--- src/rtl/ble_pkg.sv ---
// Shared BLE packet-path types: FSM state encoding and the newline framing byte.
// Used by both the TX scheduler and the RX packet framer.
package ble_pkg;

  typedef enum logic [1:0] {
    IDLE,
    SEND,
    TERM
  } ble_state_e;

  localparam logic [7:0] BLE_TERM_BYTE = 8'h0A;

endpackage

--- src/rtl/ble_rr_arbiter.sv ---
// Combinational round-robin arbiter: picks the first set request at or after ptr_i,
// wrapping modulo N.
module ble_rr_arbiter #(
  parameter int unsigned N  = 4,
  parameter int unsigned PW = (N > 1) ? $clog2(N) : 1
) (
  input  logic [N-1:0]  req_i,
  input  logic [PW-1:0] ptr_i,
  output logic [N-1:0]  gnt_o,
  output logic [PW-1:0] win_o,
  output logic          any_o
);

  int unsigned   cand;
  logic [PW-1:0] cand_idx;

  always_comb begin
    gnt_o    = '0;
    win_o    = '0;
    any_o    = 1'b0;
    cand     = 0;
    cand_idx = '0;
    for (int unsigned i = 0; i < N; i++) begin
      cand     = (32'(ptr_i) + i) % N;
      cand_idx = cand[PW-1:0];
      if (!any_o && req_i[cand_idx]) begin
        any_o           = 1'b1;
        gnt_o[cand_idx] = 1'b1;
        win_o           = cand_idx;
      end
    end
  end

endmodule

--- src/rtl/ble_tx_scheduler.sv ---
// Round-robin TX scheduler: snapshots one requester's packet, streams it over a valid/ready
// byte interface with 0x0A payload bytes substituted, then appends the 0x0A terminator.
module ble_tx_scheduler
  import ble_pkg::*;
#(
  parameter int unsigned N_REQ     = 4,
  parameter int unsigned MAX_BYTES = 16,
  parameter logic [7:0]  SUB_BYTE  = 8'h0B
) (
  input  logic                                clk,
  input  logic                                rst,
  input  logic [N_REQ-1:0]                    req_i,
  input  logic [N_REQ-1:0][7:0]               req_len_i,
  input  logic [N_REQ-1:0][MAX_BYTES-1:0][7:0] req_data_i,
  output logic [N_REQ-1:0]                    grant_o,
  output logic [N_REQ-1:0]                    done_o,
  output logic [7:0]                          tx_byte_o,
  output logic                                tx_valid_o,
  input  logic                                tx_ready_i,
  output logic                                busy_o,
  output logic                                sub_pulse_o
);

  localparam int unsigned PW     = $clog2(N_REQ);
  localparam int unsigned IW     = (MAX_BYTES > 1) ? $clog2(MAX_BYTES) : 1;
  localparam logic [7:0]  MaxLen = 8'(MAX_BYTES);

  ble_state_e                  state_q, state_d;
  logic [PW-1:0]               win_q, win_d;
  logic [PW-1:0]               ptr_q, ptr_d;
  logic [7:0]                  len_q, len_d;
  logic [7:0]                  idx_q, idx_d;
  logic [MAX_BYTES-1:0][7:0]   buf_q, buf_d;
  logic [N_REQ-1:0]            grant_q, grant_d;
  logic [N_REQ-1:0]            done_q, done_d;
  logic                        sub_q, sub_d;

  logic [N_REQ-1:0] arb_gnt;
  logic [PW-1:0]    arb_win;
  logic             arb_any;
  logic [7:0]       cur_len;
  logic [7:0]       raw_byte;
  logic [IW-1:0]    buf_idx;

  ble_rr_arbiter #(
    .N  (N_REQ),
    .PW (PW)
  ) u_arb (
    .req_i (req_i),
    .ptr_i (ptr_q),
    .gnt_o (arb_gnt),
    .win_o (arb_win),
    .any_o (arb_any)
  );

  assign cur_len  = (req_len_i[arb_win] > MaxLen) ? MaxLen : req_len_i[arb_win];
  assign buf_idx  = idx_q[IW-1:0];
  assign raw_byte = buf_q[buf_idx];

  always_comb begin
    state_d = state_q;
    win_d   = win_q;
    ptr_d   = ptr_q;
    len_d   = len_q;
    idx_d   = idx_q;
    buf_d   = buf_q;
    grant_d = '0;
    done_d  = '0;
    sub_d   = 1'b0;
    unique case (state_q)
      IDLE: begin
        if (arb_any) begin
          win_d   = arb_win;
          buf_d   = req_data_i[arb_win];
          len_d   = cur_len;
          grant_d = arb_gnt;
          state_d = (cur_len != 8'd0) ? SEND : TERM;
        end
      end
      SEND: begin
        if (tx_ready_i) begin
          sub_d = (raw_byte == BLE_TERM_BYTE);
          idx_d = idx_q + 8'd1;
          if (idx_q == len_q - 8'd1) state_d = TERM;
        end
      end
      TERM: begin
        if (tx_ready_i) begin
          done_d[win_q] = 1'b1;
          ptr_d         = (win_q == PW'(N_REQ - 1)) ? '0 : win_q + 1'b1;
          idx_d         = 8'd0;
          state_d       = IDLE;
        end
      end
      default: state_d = IDLE;
    endcase
  end

  always_ff @(posedge clk or posedge rst) begin
    if (rst) begin
      state_q <= IDLE;
      win_q   <= '0;
      ptr_q   <= '0;
      len_q   <= '0;
      idx_q   <= '0;
      buf_q   <= '0;
      grant_q <= '0;
      done_q  <= '0;
      sub_q   <= 1'b0;
    end else begin
      state_q <= state_d;
      win_q   <= win_d;
      ptr_q   <= ptr_d;
      len_q   <= len_d;
      idx_q   <= idx_d;
      buf_q   <= buf_d;
      grant_q <= grant_d;
      done_q  <= done_d;
      sub_q   <= sub_d;
    end
  end

  // Valid and byte derive only from registered state, so reset drops them immediately.
  always_comb begin
    tx_byte_o = 8'h00;
    case (state_q)
      SEND:    tx_byte_o = (raw_byte == BLE_TERM_BYTE) ? SUB_BYTE : raw_byte;
      TERM:    tx_byte_o = BLE_TERM_BYTE;
      default: tx_byte_o = 8'h00;
    endcase
  end

  assign tx_valid_o  = (state_q != IDLE);
  assign busy_o      = (state_q != IDLE);
  assign grant_o     = grant_q;
  assign done_o      = done_q;
  assign sub_pulse_o = sub_q;

endmodule

--- config.mk ---
export PLATFORM = asap7
export DESIGN_NAME = ble_tx_scheduler
export DESIGN_NICKNAME = d
export VERILOG_FILES = /design/src/rtl/ble_pkg.sv /design/src/rtl/ble_rr_arbiter.sv /design/src/rtl/ble_tx_scheduler.sv
export SDC_FILE = /design/constraint.sdc
export NUM_CORES = 1
export LEC_CHECK = 0
export BUFFER_PORTS_ARGS = -buffer_cell BUFx2_ASAP7_75t_R
export CAP_MARGIN = 15
export CORE_MARGIN = 1
export CORE_UTILIZATION = 49
export CORNER = TC
export DETAILED_ROUTE_END_ITERATION = 10
export HOLD_SLACK_MARGIN = 8.0
export PLACE_DENSITY = 0.78
export SETUP_SLACK_MARGIN = 2.0
export SLEW_MARGIN = 10
export SYNTH_ARGS = -nofsm -noshare
export SYNTH_HDL_FRONTEND = slang
export SYNTH_SLANG_ARGS = --single-unit
--- constraint.sdc ---
# times in ps, capacitances in fF
create_clock -name clk -period 570 [get_ports clk]
set_input_delay 0 -clock clk [delete_from_list [all_inputs] [get_ports clk]]
set_output_delay 0 -clock clk [all_outputs]
set_load 10 [all_outputs]
==> results.py, run 1 <==
metrics = {
    "run_status": {
        "outcome": "finished, final reports clean",
    },
    "timing": {
        "setup_viol": 0,
        "slew_violations": 0,
        "tightest_slew_ps": 291,
        "slew-limit-headroom_pct": 9.21,
        "finalHoldViolCount": 0,
        "timing.fmax_mhz": 1810,
        "layout_min_cycle_time_ps": 553,
        "fin_crit_sh_pct": 97.0,
        "clock_skew_ps": 6.62,
        "worst_slack_ps": 16.9,
        "rsz0062_at_grt": "no",
        "final.setup.tns_ps": 0,
    },
    "place": {
        "gp_congestion": 0.614,
        "hpwl_um": 4580,
        "post-place-ws_ps": 120,
        "portBuffers": 569,
    },
    "critical_path": {
        "worstSetupPathType": "reg2out",
        "endpoint_kind": "output pin",
        "cp.required_ps": 570,
        "start_kind": "flop",
        "crit_fanout": 53,
        "worstPathArrival_ps": 553,
    },
    "flow_run": {
        "drv_cap": 0,
    },
    "pwr": {
        "power.density_nw_per_um2": 9440,
        "power_uw": 2740,
        "peakVddDrop_uv": 4190,
        "p_leak_uw": 0.236,
    },
    "clocking": {
        "cts-root-buf": "BUFx4",
        "clock_sinks": 156,
        "cts_tree": "built",
        "clk_pin_slew_ps": 17,
        "cts_made_buffers": 17,
        "cts.path.max_buffers": 2,
        "htreeDepth": 4,
        "clk_latency_ps": 86,
    },
    "cells_and_area": {
        "n_antenna_cell": 0,
        "utilization_pct": 76.5,
        "area_growth_pct": 54.1,
        "final_common_cell": "BUFx2",
        "nets": 3477,
        "final_cell_mix": "BUFx2 (1299), AO21x1 (391), AND2x2 (325)",
        "drive_gt1_share_pct": 61.3,
    },
    "detailed_routing": {
        "routed_wl_um": 7230,
        "wl_m3_um": 3560,
        "drtIter0Drc": 475,
        "drtPass1Iterations": 6,
        "drt-m2-wl_um": 2060,
        "drcViolationCount": 0,
        "antenna_left": 0,
        "routed_via_density": 7.09,
        "vias": 21835,
        "wl_per_cell_um": 2.35,
        "wl_m4_um": 1160,
    },
    "floorplan": {
        "core.rowCount": 72,
        "start_util_pct": 49.7,
        "die_area_um2": 468,
        "core_um2": 380,
        "die_y_um": 21.6,
        "dieWidth_um": 21.6,
        "ioPinCount": 570,
    },
    "global_routing": {
        "grt-ovfl-total": 0,
        "grt_first_pass_wirelength_um": 9750,
        "grt_max_degree": 126,
        "grt_pass1_vias": 19133,
        "track_usage_pct": 16.3,
    },
    "synthesis": {
        "syn_inst": 1568,
        "ys_types": 43,
        "synth_top_cell_area_share_pct": 31.3,
        "yosys_warnings": 1,
        "synth_ff_type": "DFFASRHQNx1",
        "synth_area_leader_cell": "DFFASRHQNx1",
        "yosys_register_bits": 156,
        "yosys-top-cells-area": "DFFASRHQNx1 (31%), AO21x1 (18%), AND2x2 (15%)",
        "syn_avg_cell_area_um2": 0.120,
        "synth_seq_area_share_pct": 31.3,
        "synthArstFlopShare_pct": 100,
        "syn_area_um2": 189,
    },
    "hold_path": {
        "hold_class": "in2reg",
    },
}
routing by layer:
metal  track usage (%)  share of wire (%)
M5                4.83                6.2
M7                   0                  0
M6                   0              0.028
M3                33.8                 49
M4                6.74                 16
M2                34.4                 29
state kept, by name, summed over array words and instances (netlist names), 2 cells and up:
register,count
idx_q,8
ptr_q,2
state_q,2
len_q,5
buf_q,128
win_q,2
grant_o,4
done_o,4
where the power goes:
group          switching [uW]  leakage [uW]  internal [uW]  total (uW)
Combinational             865         0.204            981        1850
Sequential                113        0.0260            510         623
Clock                     136       0.00662            140         276
worst paths after layout:
path | start | end | slack (ps) | depth (start not counted)
max reg2reg | ptr_q[0]$_DFFE_PP0P_ | buf_q[49]$_DFFE_PP0P_ | 25 | 12
max | idx_q[1]$_DFFE_PP0P_ | tx_byte_o[0] | 17 | 8
min | req_data_i[318] | buf_q[62]$_DFFE_PP0P_ | 9 | 6
min in group asynchronous | rst | done_o[0]$_DFF_PP0_ | 23 | 8
min reg2reg | idx_q[5]$_DFFE_PP0P_ | idx_q[5]$_DFFE_PP0P_ | 64 | 1
max in group asynchronous | rst | buf_q[49]$_DFFE_PP0P_ | 460 | 8
critical path, cell delays in order (launching register included):
cell         delay [ps]
DFFASRHQNx1          60
BUFx3                74
NOR2x1               98
AO221x1              48
OA221x2              38
AOI21x1              16
AND4x1               39
AO32x1               36
BUFx2                43
cells in the mapped netlist (2+ instances only):
library cell and count:
BUFx6f 15, NAND2x1 27, AND4x1 6, AOI21x1 6
OA21x2 13, AO211x2 12, XOR2x2 2, OR4x1 3
AOI221x1 5, AO32x1 5, OA22x2 4, XNOR2x2 2
BUFx3 9, AND2x2 325, AO21x1 392, OR3x1 49
INVx1 161, AO222x2 3, BUFx12f 2, AO22x1 102
OAI21x1 10, AO32x2 2, OR2x2 11, BUFx4f 6
OAI22x1 7, OA211x2 64, AOI211x1 2, AND3x1 13
AO221x1 21, DFFASRHQNx1 156, NOR2x1 16, OA221x2 3
BUFx2 104
cell families after synthesis:
logic type	after synthesis	synth area share, %
AO/OA/AOI/OAI	653	36.9
XOR/XNOR	4	0.340
buffers and inverters	299	10.0
flip-flops	156	31.3
other	1	0.0232
AND/OR/NAND/NOR	455	21.4
area by class of cell:
class	count	area (um2)
clock buffer	18	3.54
tie	156	6.82
timing repair buffer	1320	98.0
inverter	163	7.22
clock inverter	12	1.34
tap	144	4.20
multi-input combinational	1112	111
fill	1715	89.2
sequential	156	59.1
stage by stage:
stage / area [um2] / hold WS [ps] / std cells
after CTS: 271 / -25.8 / 2819
final: 291 / 8.91 / 3081
after floorplan: 196 / 10.1 / 1723
after global placement: 232 / 29.7 / 2318
after detailed placement: 232 / 33.8 / 2318
after global routing: 291 / 7.87 / 3081
what timing repair did:
item,CTS,global route
hold buffers,471,260
setup buffers,0,0
endpoints found under the hold margin,222,118
(Power assumes the default switching activity.)
==> run 2: changes to the inputs <==
--- a/config.mk
+++ b/config.mk
@@ -8,11 +8,12 @@
 export BUFFER_PORTS_ARGS = -buffer_cell BUFx2_ASAP7_75t_R
 export CAP_MARGIN = 15
 export CORE_MARGIN = 1
-export CORE_UTILIZATION = 49
+export CORE_UTILIZATION = 36
 export CORNER = TC
 export DETAILED_ROUTE_END_ITERATION = 10
 export HOLD_SLACK_MARGIN = 8.0
-export PLACE_DENSITY = 0.78
+export PLACE_DENSITY_LB_ADDON = 0.08
+export RECOVER_POWER = 100
 export SETUP_SLACK_MARGIN = 2.0
 export SLEW_MARGIN = 10
 export SYNTH_ARGS = -nofsm -noshare
==> run 2 against run 1 <==
The flow now finishes with violations (max-slew violations). Sequential share of layout area shrank 0.22 points. First-iteration DRC count shrank 15%. Die area grew 33%. Worst setup slack gained 9.0 ps. Sequential power is essentially flat. Clock skew grew 10 ps. Combinational power is essentially flat. Clock-buffer cell count grew 8. Non-clock buffer count grew 13.
==> results.py, run 2 (synthesis gave the netlist of run 1 again) <==
metrics = {
    "floorplan": {
        "core_um2": 518,
        "dieWidth_um": 24.9,
        "die_area_um2": 620,
        "start_util_pct": 36.4,
        "core.rowCount": 84,
        "die_y_um": 24.9,
        "ioPinCount": 570,
    },
    "detailed_routing": {
        "wl_per_cell_um": 2.22,
        "drtIter0Drc": 402,
        "wl_m4_um": 709,
        "antenna_left": 0,
        "wl_m3_um": 3290,
        "routed_via_density": 6.59,
        "routed_wl_um": 6910,
        "drtPass1Iterations": 4,
        "vias": 20552,
        "drcViolationCount": 0,
        "drt-m2-wl_um": 2430,
    },
    "pwr": {
        "power.density_nw_per_um2": 9700,
        "peakVddDrop_uv": 4180,
        "switching_share_pct": 38.8,
        "p_switching_uw": 1110,
        "p_leak_uw": 0.240,
        "p_comb_share_pct": 64.1,
        "p_int_uw": 1740,
        "pwr-share-seq_pct": 21.9,
        "p_clk_share_pct": 14.1,
    },
    "flow_run": {
        "drv_cap": 0,
    },
    "critical_path": {
        "crit-reg2reg-launch": "ptr_q[1]$_DFFE_PP0P_",
        "ff2ff_path_depth": 10,
        "worstSetupPathType": "reg2reg",
        "reg2reg_to": "buf_q[123]$_DFFE_PP0P_",
        "rrSetupSlack_ps": 26,
        "crit_fanout": 99,
        "endpoint_kind": "flop",
        "endpoint": "buf_q[123]$_DFFE_PP0P_",
        "worstPathArrival_ps": 620,
        "setup.worst_path.start": "ptr_q[1]$_DFFE_PP0P_",
        "start_kind": "flop",
        "cp.required_ps": 645,
    },
    "timing": {
        "timing.fmax_mhz": 1840,
        "layout_min_cycle_time_ps": 544,
        "fin_crit_sh_pct": 95.5,
        "finalHoldViolCount": 0,
        "slew_violations": 158,
        "final.setup.tns_ps": 0,
        "clock_skew_ps": 16.7,
        "hold-worst-slack_ps": 7.58,
        "rsz0062_at_grt": "no",
        "slew-limit-headroom_pct": -42.6,
        "setup_viol": 0,
        "tightest_slew_ps": 456,
    },
    "global_routing": {
        "grt_pass1_vias": 18829,
        "grt_first_pass_wirelength_um": 9990,
        "track_usage_pct": 12.9,
        "grt-ovfl-total": 0,
        "grt_max_degree": 136,
    },
    "clocking": {
        "cts_made_buffers": 17,
        "clk_latency_ps": 91,
        "cts-root-buf": "BUFx8",
        "clock_sinks": 156,
        "cts_tree": "built",
        "htreeDepth": 4,
        "clk_pin_slew_ps": 14,
        "cts.path.max_buffers": 2,
    },
    "cells_and_area": {
        "nets": 3490,
        "reg.largest.list": "buf_q x128, idx_q x8, len_q x5",
        "largest_register": "buf_q",
        "drive_gt1_share_pct": 61.4,
        "largest_reg_flops": 128,
        "n_antenna_cell": 0,
        "final_cell_mix": "BUFx2 (1314), AO21x1 (390), AND2x2 (325)",
        "fillers": 3033,
        "area_growth_pct": 55.8,
        "final_common_cell": "BUFx2",
    },
    "place": {
        "portBuffers": 569,
        "gp_congestion": 0.589,
        "hpwl_um": 4870,
    },
    "run_status": {
        "outcome": "complete, but fails checks",
        "violations": "max-slew violations",
    },
    "hold_path": {
        "hold_class": "in2reg",
    },
}
run 2: cell count changes in the layout (fill, tap and decap cells not counted), moves of 3 or more:
cell,previous run,this run
INVx3,5,2
BUFx8,2,6
BUFx3,12,9
BUFx2,1299,1314
BUFx6f,1,8
BUFx16f,0,16
INVx6,3,0
INVx4,5,2
BUFx10,21,6
run 2: cell type report:
cell class | count | area [um2] | share of cell area [%]
clock buffers | 26 | 7.00 | 2.38
multi-input cells | 1112 | 111 | 37.6
flip-flops and latches | 156 | 59.1 | 20.1
well taps | 168 | 4.90 | 1.67
repair buffers | 1333 | 98.2 | 33.4
tie cells | 156 | 6.82 | 2.32
inverters | 163 | 7.17 | 2.44
clock inverters | 3 | 0.248 | 0.0843
run 2: worst min-delay path by stage:
stage                                from                     end  slack, ps  cells past startpoint
after detailed placement              rst     done_o[0]$_DFF_PP0_         32                      2
after global placement                rst     done_o[2]$_DFF_PP0_         34                      2
after CTS                 req_data_i[122]  buf_q[122]$_DFFE_PP0P_        -25                      4
final                     req_data_i[354]   buf_q[98]$_DFFE_PP0P_          8                      6
after global routing      req_data_i[275]   buf_q[19]$_DFFE_PP0P_          8                      6
after floorplan                tx_ready_i    idx_q[1]$_DFFE_PP0P_         10                      1
run 2: through the flow:
step	cell area, um2	worst slack [ps]	std cells	total power (uW)	utilization, %
after floorplan	196	146	1723	1900	-
after global placement	233	115	2350	2130	45.1
after detailed placement	233	110	2350	2130	45.1
after CTS	276	38.9	2859	2770	53.2
after global routing	294	16.3	3117	2960	56.8
final	294	25.9	3117	2850	56.8
run 2: power by group through the flow:
stage | logic, uW | clock network [uW] | registers (uW)
after global routing | 1910 | 418 | 633
after detailed placement | 1510 | 0 | 626
final | 1830 | 402 | 623
after floorplan | 1310 | 0 | 588
after global placement | 1500 | 0 | 627
after CTS | 1740 | 405 | 622
run 2: timing repair:
| item | CTS | global route |
|---|---|---|
| setup buffers | 0 | 0 |
| setup endpoints to repair | 0 | 0 |
| hold endpoints to repair | 226 | 123 |
| hold buffers | 480 | 258 |
run 2: metal layers:
layer	vias up	global-route usage, %
M2	10832	27.1
M3	1307	25.5
M6	0	0
M7	-	0
M1	8011	-
M5	5	6.19
M4	397	4.86
run 2: critical path, cell delays in order, from the launching register on:
cell,delay [ps]
DFFASRHQNx1,88
INVx1,51
AO21x1,48
OA21x2,58
AND2x4,74
AO22x1,55
BUFx2,19
AO221x1,23
BUFx2,19
BUFx2,16
BUFx2,16
==> run 3: changes to the inputs <==
==> constraint.sdc (replaced) <==
# times in ps, capacitances in fF
create_clock -name clk -period 450 [get_ports clk]
set_input_delay 0 -clock clk [delete_from_list [all_inputs] [get_ports clk]]
set_output_delay 0 -clock clk [all_outputs]
set_load 10 [all_outputs]
==> run 3 against run 2 <==
The run still ends with max-slew violations unresolved. Clock power increased by 25%. Register-to-register slack got worse by 13 ps. Via count decreased by 1.2%. Worst hold slack got worse by 1.8 ps. Non-clock buffer count decreased by 50. Design area decreased by 0.76%. First-iteration DRC count decreased by 4.2%. Combinational power increased by 29%. Sequential cell count unchanged. Largest cell class unchanged.
==> results.py, run 3 (synthesis gave the netlist of run 1 again) <==
metrics = {
    "critical_path": {
        "crit_fanout": 24,
        "worstPathArrival_ps": 442,
        "cp.required_ps": 450,
        "start_kind": "flop",
        "ff2ff_path_depth": 13,
        "worstSetupPathType": "reg2out",
        "endpoint_kind": "output pin",
    },
    "run_status": {
        "outcome": "complete, but fails checks",
        "violations": "max-slew violations",
    },
    "cells_and_area": {
        "fillers": 3084,
        "final_common_cell": "BUFx2",
        "drive_gt1_share_pct": 60.9,
        "final_cell_mix": "BUFx2 (1241), AO21x1 (389), AND2x2 (322)",
        "n_antenna_cell": 0,
        "area_growth_pct": 54.6,
        "largest_register": "buf_q",
        "final_area_um2": 292,
        "largest_reg_flops": 128,
        "reg.largest.list": "buf_q x128, idx_q x8, len_q x5",
        "nets": 3440,
    },
    "place": {
        "post_dp_cell_area_um2": 235,
        "gp_congestion": 0.590,
        "hpwl_um": 5050,
        "portBuffers": 569,
    },
    "pwr": {
        "power.density_nw_per_um2": 12500,
        "p_leak_uw": 0.241,
        "peakVddDrop_uv": 4430,
    },
    "timing": {
        "rsz0062_at_grt": "no",
        "clock_skew_ps": 9.48,
        "final.setup.tns_ps": 0,
        "tightest_slew_ps": 359,
        "slew-limit-headroom_pct": -12.2,
        "timing.fmax_mhz": 2260,
        "slew_violations": 54,
        "setup_viol": 0,
        "fin_crit_sh_pct": 98.3,
        "finalHoldViolCount": 0,
        "layout_min_cycle_time_ps": 442,
    },
    "floorplan": {
        "die_y_um": 24.9,
        "die_area_um2": 620,
        "core_um2": 518,
        "core.rowCount": 84,
        "ioPinCount": 570,
        "dieWidth_um": 24.9,
        "start_util_pct": 36.4,
    },
    "clocking": {
        "htreeDepth": 4,
        "cts.path.max_buffers": 2,
        "clk_latency_ps": 84,
        "clock_sinks": 156,
        "cts_tree": "built",
        "cts-root-buf": "BUFx8",
        "clk_pin_slew_ps": 13,
        "cts_made_buffers": 17,
    },
    "global_routing": {
        "grt-ovfl-total": 0,
        "grt_max_degree": 99,
        "grt_first_pass_wirelength_um": 10100,
        "grt_pass1_vias": 18923,
        "track_usage_pct": 13.0,
    },
    "detailed_routing": {
        "drtPass1Iterations": 4,
        "vias": 20311,
        "routed_wl_um": 6910,
        "drtIter0Drc": 385,
        "wl_per_cell_um": 2.25,
        "antenna_left": 0,
        "drcViolationCount": 0,
        "routed_via_density": 6.62,
    },
    "flow_run": {
        "drv_cap": 0,
    },
    "hold_path": {
        "hold_depth": 5,
        "hold_class": "in2reg",
    },
}
[run 3: changes by cell type in the layout (fill, tap and decap cells not counted), moves of 2 or more]
cell,before,now
BUFx10,6,4
BUFx6f,8,15
BUFx4f,0,2
BUFx12f,0,3
AND2x2,325,322
BUFx2,1314,1241
BUFx3,9,23
AND2x4,1,4
[run 3: layer usage]
layer / track usage, % / vias to the layer above / wire length (um)
M1: - / 7912 / -
M2: 27.7 / 10617 / 2430
M3: 25.4 / 1387 / 3230
M4: 4.44 / 395 / 719
M5: 6.33 / 0 / 530
M6: 0 / 0 / 0
M7: 0 / - / 0
[run 3: power by group]
part,switching (uW),total [uW],internal (uW),leakage [uW]
logic,1090,2360,1270,0.204
registers,134,782,649,0.0260
clock network,178,502,325,0.0110
total,1400,3650,2240,0.241
[run 3: worst max-delay path, cell delays in order, from the launching register on]
cell and delay (ps):
DFFASRHQNx1 59, BUFx6f 28, BUFx12f 23, AND2x4 25, AO21x1 22, AO222x2 41
OA221x2 32, AO21x1 27, AND4x1 25, AO32x1 39, BUFx6f 28
[run 3: path summary, 6_finish.rpt]
kind / startpoint / to / slack [ps]
worst max-delay path: idx_q[1]$_DFFE_PP0P_ / tx_byte_o[0] / 8
worst min-delay path: req_len_i[4] / state_q[1]$_DFFE_PP0P_ / 6
worst max register to register: ptr_q[1]$_DFFE_PP0P_ / buf_q[112]$_DFFE_PP0P_ / 13
worst min register to register: idx_q[5]$_DFFE_PP0P_ / idx_q[5]$_DFFE_PP0P_ / 64
max in group asynchronous: rst / buf_q[47]$_DFFE_PP0P_ / 264
min in group asynchronous: rst / buf_q[14]$_DFFE_PP0P_ / 56
[run 3: repair_timing]
action / 4_1_cts / 5_1_grt
hold endpoints to repair: 218 / 49
hold buffers: 484 / 172
pin swaps: 0 / 7
setup buffers: 1 / 14
cloned: 0 / 1
endpoints found under the setup margin: 1 / 69
[run 3: final cells by class]
type                            instances  area [um2]  share of cell area [%]
Multi-Input combinational cell       1112         111                    38.0
Timing Repair Buffer                 1283        95.6                    32.8
Sequential cell                       156        59.1                    20.3
Inverter                              163        7.22                    2.47
Clock buffer                           27        6.97                    2.39
Tie cell                              156        6.82                    2.34
Tap cell                              168        4.90                    1.68
Clock inverter                          3       0.248                  0.0849
[run 3: through the flow]
stage                     power, uW  hold WS [ps]  setup slack [ps]  instances  util, %
after floorplan                2410          10.1              26.3       1723        -
after global placement         2700          30.0              58.7       2366     45.3
after detailed placement       2710          30.6              53.5       2366     45.3
after CTS                      3530         -19.2              3.46       2881     53.6
after global routing           3780          6.02              1.21       3068     56.3
final                          3650          5.77              7.56       3068     56.3
